[src/rtl/regfile_read_arbiter_if.sv]
// Bundle between the three operand requesters, the 16-entry register file and the read arbiter.
// The arbiter side uses the slave modport; the requester/regfile side uses master.
interface regfile_read_arbiter_if #(
  parameter int DATA_W = 32,
  parameter int NREQ   = 3
);

  logic [NREQ-1:0]   req;
  logic [3:0]        addr0;
  logic [3:0]        addr1;
  logic [3:0]        addr2;
  logic              stall;
  logic [NREQ-1:0]   gnt;
  logic [3:0]        rf_sel;
  logic [DATA_W-1:0] rf_data;
  logic              wr_en;
  logic [3:0]        wr_addr;
  logic [DATA_W-1:0] wr_data;
  logic [DATA_W-1:0] rdata0;
  logic [DATA_W-1:0] rdata1;
  logic [DATA_W-1:0] rdata2;
  logic [NREQ-1:0]   rvalid;

  modport master (
    output req, addr0, addr1, addr2, stall, rf_data, wr_en, wr_addr, wr_data,
    input  gnt, rf_sel, rdata0, rdata1, rdata2, rvalid
  );

  modport slave (
    input  req, addr0, addr1, addr2, stall, rf_data, wr_en, wr_addr, wr_data,
    output gnt, rf_sel, rdata0, rdata1, rdata2, rvalid
  );

endinterface

[src/rtl/regfile_read_arbiter.sv]
// Round-robin arbiter sharing one register-file read port among three operand requesters.
// Two stages: grant + rf_sel, then data return with write-to-read bypass.
module regfile_read_arbiter #(
  parameter int DATA_W = 32,
  parameter int NREQ   = 3
) (
  input logic                   clk,
  input logic                   rst_n,
  regfile_read_arbiter_if.slave bus
);

  logic [1:0]        rr_ptr;
  logic              s1_valid;
  logic [1:0]        s1_id;
  logic [NREQ-1:0]   gnt_q;
  logic [NREQ-1:0]   rvalid_q;
  logic [3:0]        rf_sel_q;
  logic [DATA_W-1:0] rdata_q [NREQ];

  logic [NREQ-1:0]   eligible;
  logic              grant_any;
  logic [1:0]        winner;
  logic [1:0]        cand;
  logic [3:0]        win_addr;
  logic [DATA_W-1:0] fwd;

  // Index k places after base, wrapping at three requesters.
  function automatic logic [1:0] rr_idx(input logic [1:0] base, input logic [1:0] k);
    logic [2:0] sum;
    sum = {1'b0, base} + {1'b0, k};
    if (sum >= 3'd3) sum = sum - 3'd3;
    return sum[1:0];
  endfunction

  function automatic logic [NREQ-1:0] onehot(input logic [1:0] id);
    return NREQ'(1) << id;
  endfunction

  // Scan from the farthest candidate back to rr_ptr so the nearest eligible one wins.
  always_comb begin
    eligible  = bus.req & {NREQ{~bus.stall}};
    grant_any = 1'b0;
    winner    = 2'd0;
    cand      = 2'd0;
    for (int k = NREQ - 1; k >= 0; k--) begin
      cand = rr_idx(rr_ptr, 2'(k));
      if (eligible[cand]) begin
        grant_any = 1'b1;
        winner    = cand;
      end
    end
  end

  always_comb begin
    win_addr = bus.addr2;
    case (winner)
      2'd0:    win_addr = bus.addr0;
      2'd1:    win_addr = bus.addr1;
      default: win_addr = bus.addr2;
    endcase
  end

  // A write landing on the register being read this cycle must be seen by the reader.
  assign fwd = (bus.wr_en && (bus.wr_addr == rf_sel_q)) ? bus.wr_data : bus.rf_data;

  always_ff @(posedge clk or negedge rst_n) begin
    if (!rst_n) begin
      rr_ptr   <= 2'd0;
      s1_valid <= 1'b0;
      s1_id    <= 2'd0;
      gnt_q    <= '0;
      rf_sel_q <= 4'd0;
    end else if (grant_any) begin
      rf_sel_q <= win_addr;
      s1_id    <= winner;
      s1_valid <= 1'b1;
      gnt_q    <= onehot(winner);
      rr_ptr   <= rr_idx(winner, 2'd1);
    end else begin
      gnt_q    <= '0;
      s1_valid <= 1'b0;
    end
  end

  always_ff @(posedge clk or negedge rst_n) begin
    if (!rst_n) begin
      rvalid_q <= '0;
      for (int i = 0; i < NREQ; i++) rdata_q[i] <= '0;
    end else begin
      rvalid_q <= s1_valid ? onehot(s1_id) : '0;
      if (s1_valid) rdata_q[s1_id] <= fwd;
    end
  end

  assign bus.gnt    = gnt_q;
  assign bus.rvalid = rvalid_q;
  assign bus.rf_sel = rf_sel_q;
  assign bus.rdata0 = rdata_q[0];
  assign bus.rdata1 = rdata_q[1];
  assign bus.rdata2 = rdata_q[2];

endmodule

[src/flat_wrapper.sv]
// flat-port wrapper written by rule: the top's interface ports become plain ports
module regfile_read_arbiter_flat 
#(
  parameter int DATA_W = 32,
  parameter int NREQ   = 3
)
  (clk, rst_n, bus_req, bus_addr0, bus_addr1, bus_addr2, bus_stall, bus_rf_data, bus_wr_en, bus_wr_addr, bus_wr_data, bus_gnt, bus_rf_sel, bus_rdata0, bus_rdata1, bus_rdata2, bus_rvalid);
  regfile_read_arbiter_if #(.DATA_W(DATA_W), .NREQ(NREQ)) bus_i ();
  input logic clk;
  input logic rst_n;
  input wire logic [$bits(bus_i.req)-1:0] bus_req;
  input wire logic [$bits(bus_i.addr0)-1:0] bus_addr0;
  input wire logic [$bits(bus_i.addr1)-1:0] bus_addr1;
  input wire logic [$bits(bus_i.addr2)-1:0] bus_addr2;
  input wire logic [$bits(bus_i.stall)-1:0] bus_stall;
  input wire logic [$bits(bus_i.rf_data)-1:0] bus_rf_data;
  input wire logic [$bits(bus_i.wr_en)-1:0] bus_wr_en;
  input wire logic [$bits(bus_i.wr_addr)-1:0] bus_wr_addr;
  input wire logic [$bits(bus_i.wr_data)-1:0] bus_wr_data;
  output wire logic [$bits(bus_i.gnt)-1:0] bus_gnt;
  output wire logic [$bits(bus_i.rf_sel)-1:0] bus_rf_sel;
  output wire logic [$bits(bus_i.rdata0)-1:0] bus_rdata0;
  output wire logic [$bits(bus_i.rdata1)-1:0] bus_rdata1;
  output wire logic [$bits(bus_i.rdata2)-1:0] bus_rdata2;
  output wire logic [$bits(bus_i.rvalid)-1:0] bus_rvalid;
  assign bus_i.req = bus_req;
  assign bus_i.addr0 = bus_addr0;
  assign bus_i.addr1 = bus_addr1;
  assign bus_i.addr2 = bus_addr2;
  assign bus_i.stall = bus_stall;
  assign bus_i.rf_data = bus_rf_data;
  assign bus_i.wr_en = bus_wr_en;
  assign bus_i.wr_addr = bus_wr_addr;
  assign bus_i.wr_data = bus_wr_data;
  assign bus_gnt = bus_i.gnt;
  assign bus_rf_sel = bus_i.rf_sel;
  assign bus_rdata0 = bus_i.rdata0;
  assign bus_rdata1 = bus_i.rdata1;
  assign bus_rdata2 = bus_i.rdata2;
  assign bus_rvalid = bus_i.rvalid;
  regfile_read_arbiter #(.DATA_W(DATA_W), .NREQ(NREQ)) u_core (.clk(clk), .rst_n(rst_n), .bus(bus_i));
endmodule
[config.mk]
export PLATFORM = ihp-sg13g2
export DESIGN_NAME = regfile_read_arbiter_flat
export DESIGN_NICKNAME = d
export VERILOG_FILES = /design/src/rtl/regfile_read_arbiter_if.sv /design/src/rtl/regfile_read_arbiter.sv /design/src/flat_wrapper.sv
export SDC_FILE = /design/constraint.sdc
export NUM_CORES = 1
export LEC_CHECK = 0
export BUFFER_PORTS_ARGS = -buffer_cell sg13g2_buf_2
export CORE_MARGIN = 35
export CORE_UTILIZATION = 50
export CTS_CLUSTER_SIZE = 5
export DETAILED_ROUTE_END_ITERATION = 16
export PLACE_DENSITY = 0.84
export SYNTH_ARGS = -nofsm -noshare
export SYNTH_HDL_FRONTEND = slang
export SYNTH_SLANG_ARGS = --single-unit
[constraint.sdc]
create_clock -name clk -period 1.9 [get_ports clk]
set_input_delay 0.38 -clock clk [delete_from_list [all_inputs] [get_ports clk]]
set_output_delay 0.38 -clock clk [all_outputs]
set_load 0.005 [all_outputs]
==> results of run 1 <==
[power by group through the flow]
stage          clock network, mW  logic (mW)  registers, mW
2_1_floorplan                  0       0.488           4.46
3_3_place_gp                   0        1.43           4.47
3_5_place_dp                   0        1.50           4.49
4_1_cts                     1.20        1.50           4.47
5_1_grt                     1.26        1.64           4.53
6_report                    1.17        1.46           4.47
[cells by family (layout without fill, tap and decap cells)]
group                  Yosys count  count (layout)
flip-flops                     110             110
AND/OR/NAND/NOR                118             118
multiplexers                    32              32
AO/OA/AOI/OAI                  112             112
XOR/XNOR                         1               1
buffers and inverters          102             344
[critical path, stage by stage, from the launching register on]
cell and delay, ns:
dfrbpq_1 0.21, nand2b_1 0.09, nand4_1 0.13, nor4_2 0.17
buf_1 0.20, buf_2 0.21, mux2_2 0.23, o21ai_1 0.12
[metal layers]
layer | part of all wire (%) | GRT usage [%] | vias up
Metal5 | 0 | 0 | -
Metal2 | 50 | 17.1 | 1879
Metal1 | - | - | 2086
Metal3 | 48 | 13.0 | 46
Metal4 | 1.5 | 0 | 0
[sequential cells by signal, summed over array words and instances, names as in the netlist]
register	cells
u_core.bus.rf_sel	4
u_core.bus.gnt	3
u_core.rr_ptr	2
u_core.bus.rvalid	3
u_core.bus.rdata1	32
u_core.s1_id	1
u_core.bus.rdata0	32
u_core.bus.rdata2	32
u_core.s1_valid	1
[final timing paths]
path                                            start                     to  slack, ns  cells past startpoint
worst max-delay path             u_core.bus.rf_sel[2]  u_core.bus.rdata0[13]       0.40                      7
worst min-delay path                     bus_addr0[3]   u_core.bus.rf_sel[3]       0.22                      3
worst max register to register   u_core.bus.rf_sel[2]  u_core.bus.rdata0[13]       0.40                      7
worst min register to register  u_core.bus.rdata2[21]  u_core.bus.rdata2[21]       0.28                      2
max in group asynchronous                       rst_n  u_core.bus.rdata1[15]       1.08                      3
min in group asynchronous                       rst_n   u_core.bus.rvalid[1]       0.29                      1
[final cells by class]
| type | count | area share, % |
|---|---|---|
| clock inverters | 2 | 0.0990 |
| repair buffers | 250 | 19.7 |
| inverters | 75 | 3.71 |
| clock buffers | 17 | 3.56 |
| flip-flops and latches | 110 | 49.0 |
| multi-input cells | 263 | 23.9 |
[cells in the final DEF, fill, tap and decap left out]
cell,Yosys,final
buf_4,0,1
nor4_2,1,1
a221oi_1,5,5
nand4_1,1,1
a21oi_1,1,1
dfrbpq_1,110,110
and2_1,4,4
inv_1,75,77
or3_1,1,1
or2_1,1,1
nand3b_1,1,1
mux2_2,32,32
buf_2,0,197
nand2_1,98,98
o21ai_1,102,102
a21o_1,4,4
buf_1,24,53
buf_8,3,16
nor2b_1,2,2
xor2_1,1,1
nand2b_1,8,8
nor3_1,1,1
==> results.txt, run 1 <==
----------------------------------------------------
[Yosys]
  Area fraction of the dominant cell type after synthesis ... 62.2%
  Number of unique standard cell types used by synthesis ... 20
  Share of synthesized cell area in and, or, nand and nor gates ... between 10% and 20%
  Commonest register cell after synthesis ... dfrbpq_1
  FF+latch count, synth ... 110
  Area of the mapped netlist ... around 0.0087 mm2
  XOR/XNOR Fraction of Synth Area ... 0.167%
  Compound-Gate Fraction of Synth Area ... about an eighth
  Number of nets in the synthesized netlist ... 562
  Most area-hungry cell type in the Yosys netlist ... dfrbpq_1
  Gate count after technology mapping ... 475
  Top cells by area in the synthesized netlist ... dfrbpq_1 (62%), o21ai_1 (11%), nand2_1 (8.2%)
  YS warnings ... 1
  Share of the yosys chip area belonging to registers ... around 62%
  Main combinational cell family by area after synthesis ... compound AO/OA/AOI/OAI gates
  Dominant cell by count in the synthesized netlist ... dfrbpq_1
  Mux cell area share after synthesis ... 7.37%
  Post-synth top cells ... dfrbpq_1 (110), o21ai_1 (102), nand2_1 (98), inv_1 (75), mux2_2 (32)
  Average size of a mapped cell ... 18.2 um2

[Final layout]
  Area of all sequential standard cells ... 0.00539 mm2
  Proportion of layout cells with a drive suffix above 1 ... 34.4%
  Area Overhead vs Synth ... 26.9%
  Core Util, Final ... 65.1%
  Total number of nets in the final design ... 804
  Number of filler cells placed in the layout ... 816
  Area of the multi-input gates ... 0.00263 mm2
  Antenna diode count ... 0
  Fin cells ... 717
  Post-route cell area ... approximately 0.011 mm2

[STA]
  Max transition margin ... between 80% and 90%
  Finish-stage setup viols ... 0
  Maximum clock frequency ... 667 MHz
  Max Clock Skew ... 0.00414 ns
  Part of the cycle the worst path needs ... between 70% and 80%
  Final hold slack ... 0.222 ns
  Pin slew with the least headroom to its limit ... between 0.3 and 0.4 ns
  Final count of pins violating max slew ... 0
  Min setup slack post-route ... 0.400 ns
  Sum Neg Setup Slack ... 0 ns
  Number of max-fanout violations in the final report ... 1
  Clock period minus worst slack ... 1.50 ns
  Unrepaired setup endpoints after global routing ... false
  Number of hold-slack violations in the final timing report ... 0

[Outcome]
  Outcome ... finished with violations
  Violations in the final reports ... fanout limit

[Clocking]
  Quantity of gates resized following cts ... 0
  Number of buffers between clock root and the deepest sink ... 2
  CTS clk-pin slew, worst paths ... around 0.040 ns
  Clock Latency Late Sink ... 0.33 ns
  Setup bufs post-CTS ... 0
  Root buffer cell ... buf_4
  CTS H-tree depth ... 4
  Number of CTS-inserted buffers ... 17
  Number of hold buffers added after cts ... 0
  Total number of clock tree sinks ... 110
  TritonCTS clock tree ... built

[Floorplan]
  Die Outline Area ... 0.0407 mm2
  Number of well taps ... 0
  Width of the chip ... 202 um
  I/O pin count ... 193
  Core Footprint ... approximately 0.017 mm2
  Die boundary height ... 202 um
  Initial standard-cell utilization of the core ... 51.3%
  Placement row count ... 34

[Placed design]
  Placement Setup Slack ... 0.179 ns
  Placed inst area ... 0.0106 mm2
  DP HPWL ... approximately 20000 um
  Global placement routability congestion ... approximately 0.6
  Dpl cells ... 698
  Count of input and output buffers ... 192

[Detailed routing]
  Number of violations reported at the end of detailed-routing iteration 0 ... between 200 and 250
  Detailed-router iteration count before antenna repair ... 4
  DRT antenna net count ... 0
  Vias per Instance ... ~5.6
  Final routed DRC violation total ... 0
  Final wirelength ... 23300 um
  DR vias ... between 4000 and 5000
  Detailed-routing wirelength on Metal2 ... 11600 um
  Metal3 wire len ... ~11000 um
  WL Metal4 ... 357 um
  WL per Instance ... ~32 um

[Pwr]
  Power density over the cells ... 645 mW/mm2
  Switching portion of total power ... between 20% and 30%
  Share of power burned in the clock network ... 16.5%
  Maximum vdd drop ... 0.0193 V
  Sequential power share ... 62.9%
  Post-layout power ... between 7 and 8 mW
  Sw power ... approximately 1.6 mW
  Power Internal ... 5.52 mW
  Leakage power total ... 449 nW
  Portion of total power attributed to combinational logic ... roughly a fifth

[Worst setup path]
  Kind of launch point of the worst setup path ... register
  Critical path data required time ... 2.09 ns
  CP Capture Type ... register
  Arr. time, crit path ... 1.69 ns
  Crit path max fanout ... 8
  Critical path start-end classification ... register to register

[GRT]
  Pin count of the biggest net entering global routing ... 17
  Overall overflow remaining after global route ... 0
  First-pass GRT wire length ... 33700 um
  Number of global-route vias before repair ... 4310
  Total global-route track usage ... 7.43%
  Number of antenna violations at the first check in global routing ... 0

[Min path]
  Worst min path class ... input pin to register

[Run]
  Max Cap Viol ... 0

----------------------------------------------------
Note: power is estimated with default switching activity, not from simulation.
==> run 2: changes to the inputs <==
==> constraint.sdc (replaced) <==
create_clock -name clk -period 1.5 [get_ports clk]
set_input_delay 0.3 -clock clk [delete_from_list [all_inputs] [get_ports clk]]
set_output_delay 0.3 -clock clk [all_outputs]
set_load 0.005 [all_outputs]
==> run 2 against run 1 <==
Compared with the run above: the flow still finishes with violations (fanout limit); combinational power is 28% higher; final cell count is 0.56% higher; global-route usage down 0.084 points; critical path type unchanged; critical endpoint is now u_core.bus.rdata1[3]; largest cell class unchanged.
==> results.txt, run 2 (synthesis gave the netlist of run 1 again) <==
----------------------------------------------------
[GRT]
  Number of global-route vias before repair ... 4219 (was 4310)
  Pin count of the biggest net entering global routing ... 17 (unchanged)
  Overall overflow remaining after global route ... 0 (unchanged)
  First-pass GRT wire length ... 33300 um (was 33700 um)
  Total global-route track usage ... 7.34% (was 7.43%)
  Number of antenna violations at the first check in global routing ... 0 (unchanged)

[Placed design]
  Count of input and output buffers ... 192 (unchanged)
  Global placement routability congestion ... 0.597 (was 0.603)
  Dpl cells ... 702 (was 698)
  Placement Setup Slack ... 0.0135 ns (was 0.179 ns)
  Placed inst area ... 0.0107 mm2 (was 0.0106 mm2)
  DP HPWL ... 19700 um (about the same)

[Worst setup path]
  Arr. time, crit path ... 1.55 ns (was 1.69 ns)
  Register-to-register path setup slack ... 0.15 ns (was 0.40 ns)
  Slowest stage delay, CP ... 0.21 ns (was 0.23 ns)
  CP bufs+invs ... 2 (unchanged)
  Critical path data required time ... 1.70 ns (was 2.09 ns)
  Slowest-stage cell, CP ... dfrbpq_1 (was mux2_2)
  CP Capture Type ... register (unchanged)
  CP Cell Sequence ... nand2b_1 -> nand4_1 -> nor4_2 -> buf_8 -> buf_4 -> mux2_2 -> o21ai_1 (was nand2b_1 -> nand4_1 -> nor4_2 -> buf_1 -> buf_2 -> mux2_2 -> o21ai_1)
  Gate family responsible for the most delay along the worst path ... simple AND/OR/NAND/NOR gates (was buffers and inverters)
  Critical path start-end classification ... register to register (unchanged)
  Kind of launch point of the worst setup path ... register (unchanged)
  Crit path max fanout ... 8 (unchanged)

[STA]
  Final hold slack ... 0.148 ns (was 0.222 ns)
  Pin slew with the least headroom to its limit ... 0.233 ns (was 0.311 ns)
  Finish-stage setup viols ... 0 (unchanged)
  Final count of pins violating max slew ... 0 (unchanged)
  Unrepaired setup endpoints after global routing ... false (unchanged)
  Max Clock Skew ... 0.00765 ns (was 0.00414 ns)
  Maximum clock frequency ... 738 MHz (was 667 MHz)
  Number of max-fanout violations in the final report ... 1 (unchanged)
  Sum Neg Setup Slack ... 0 ns (unchanged)
  Clock period minus worst slack ... 1.35 ns (was 1.50 ns)
  Max transition margin ... 90.7% (was 87.6%)
  Part of the cycle the worst path needs ... 90.3% (was 79.0%)
  Min setup slack post-route ... 0.146 ns (was 0.400 ns)
  Number of hold-slack violations in the final timing report ... 0 (unchanged)

[Floorplan]
  Core Footprint ... 0.0169 mm2 (unchanged)
  I/O pin count ... 193 (unchanged)
  Initial standard-cell utilization of the core ... 51.3% (unchanged)
  Die boundary height ... 202 um (unchanged)
  Placement row count ... 34 (unchanged)
  Number of well taps ... 0 (unchanged)
  Die Outline Area ... 0.0407 mm2 (unchanged)
  Width of the chip ... 202 um (unchanged)

[Pwr]
  Leakage power total ... 446 nW (was 449 nW)
  Power density over the cells ... 812 mW/mm2 (was 645 mW/mm2)
  Maximum vdd drop ... 0.0113 V (was 0.0193 V)

[Clocking]
  Total number of clock tree sinks ... 110 (unchanged)
  Setup bufs post-CTS ... 0 (unchanged)
  TritonCTS clock tree ... built (unchanged)
  Clock Latency Late Sink ... 0.34 ns (was 0.33 ns)
  CTS H-tree depth ... 4 (unchanged)
  Number of hold buffers added after cts ... 0 (unchanged)
  CTS clk-pin slew, worst paths ... 0.04 ns (about the same)
  Number of CTS-inserted buffers ... 17 (unchanged)
  Number of buffers between clock root and the deepest sink ... 2 (unchanged)
  Root buffer cell ... buf_4 (unchanged)
  Quantity of gates resized following cts ... 0 (unchanged)

[Outcome]
  Violations in the final reports ... fanout limit (unchanged)
  Outcome ... finished with violations (unchanged)

[Final layout]
  Area Overhead vs Synth ... 28.0% (was 26.9%)
  Post-route cell area ... 0.0111 mm2 (was 0.0110 mm2)
  Total number of nets in the final design ... 808 (was 804)
  Top library cells by usage in the layout, fill and taps aside ... buf_2 (200), dfrbpq_1 (110), o21ai_1 (102), nand2_1 (98), inv_1 (77) (was buf_2 (197), dfrbpq_1 (110), o21ai_1 (102), nand2_1 (98), inv_1 (77))
  Proportion of layout cells with a drive suffix above 1 ... 35.5% (was 34.4%)
  Fin cells ... 721 (was 717)
  Most common library cell in the layout ignoring fill and taps ... buf_2 (unchanged)
  Antenna diode count ... 0 (unchanged)

[Detailed routing]
  DR vias ... 4078 (was 4011)
  Detailed-router iteration count before antenna repair ... 4 (unchanged)
  WL per Instance ... 32.1 um (was 32.5 um)
  Final routed DRC violation total ... 0 (unchanged)
  DRT antenna net count ... 0 (unchanged)
  Final wirelength ... 23100 um (was 23300 um)
  Vias per Instance ... 5.66 (was 5.59)
  Number of violations reported at the end of detailed-routing iteration 0 ... 201 (was 244)

[Min path]
  Worst min path class ... input pin to register (unchanged)

[Run]
  Max Cap Viol ... 0 (unchanged)

----------------------------------------------------
## run 2: changes by cell type in the layout (fill, tap and decap cells not counted), sizes merged
cell / previous run / this run
buf: 267 / 271
## run 2: final cells by class
cell class / count / area, um2
sequential: 110 / 5390
multi-input combinational: 263 / 2630
timing repair buffer: 254 / 2270
inverter: 75 / 408
fill: 806 / 5810
clock buffer: 17 / 392
clock inverter: 2 / 10.9
## run 2: worst paths after layout
path,startpoint,endpoint,cells after the start
worst max-delay path,u_core.bus.rf_sel[1],u_core.bus.rdata1[3],7
worst min-delay path,bus_addr0[2],u_core.bus.rf_sel[2],3
worst max register to register,u_core.bus.rf_sel[1],u_core.bus.rdata1[3],7
worst min register to register,u_core.bus.rdata0[0],u_core.bus.rdata0[0],2
max in group asynchronous,rst_n,u_core.bus.rdata0[2],3
min in group asynchronous,rst_n,u_core.bus.rdata2[23],2
## run 2: worst min-delay path: cells and delay by family
family          cells  cell delay [ns]
compound gates      1             0.06
buf+inv             2             0.09
## run 2: report_power, final
group | internal [mW] | switching, mW
registers | 5.31 | 0.356
clock network | 0.809 | 0.669
logic | 0.896 | 0.970
## run 2: through the flow
| step | total power, mW | util, % |
|---|---|---|
| 5_1_grt | 9.43 | 65.6 |
| 4_1_cts | 9.09 | 65.6 |
| 6_report | 9.01 | 65.6 |
| 2_1_floorplan | 6.27 | - |
| 3_5_place_dp | 7.62 | 63.2 |
| 3_3_place_gp | 7.50 | 63.2 |
## run 2: per-layer routing
| metal | global-route usage (%) | vias up | routed length (um) |
|---|---|---|---|
| Metal3 | 12.9 | 55 | 11200 |
| Metal4 | 0 | 0 | 230 |
| Metal2 | 16.8 | 1921 | 11700 |
| Metal1 | - | 2102 | - |
| Metal5 | 0 | - | 0 |
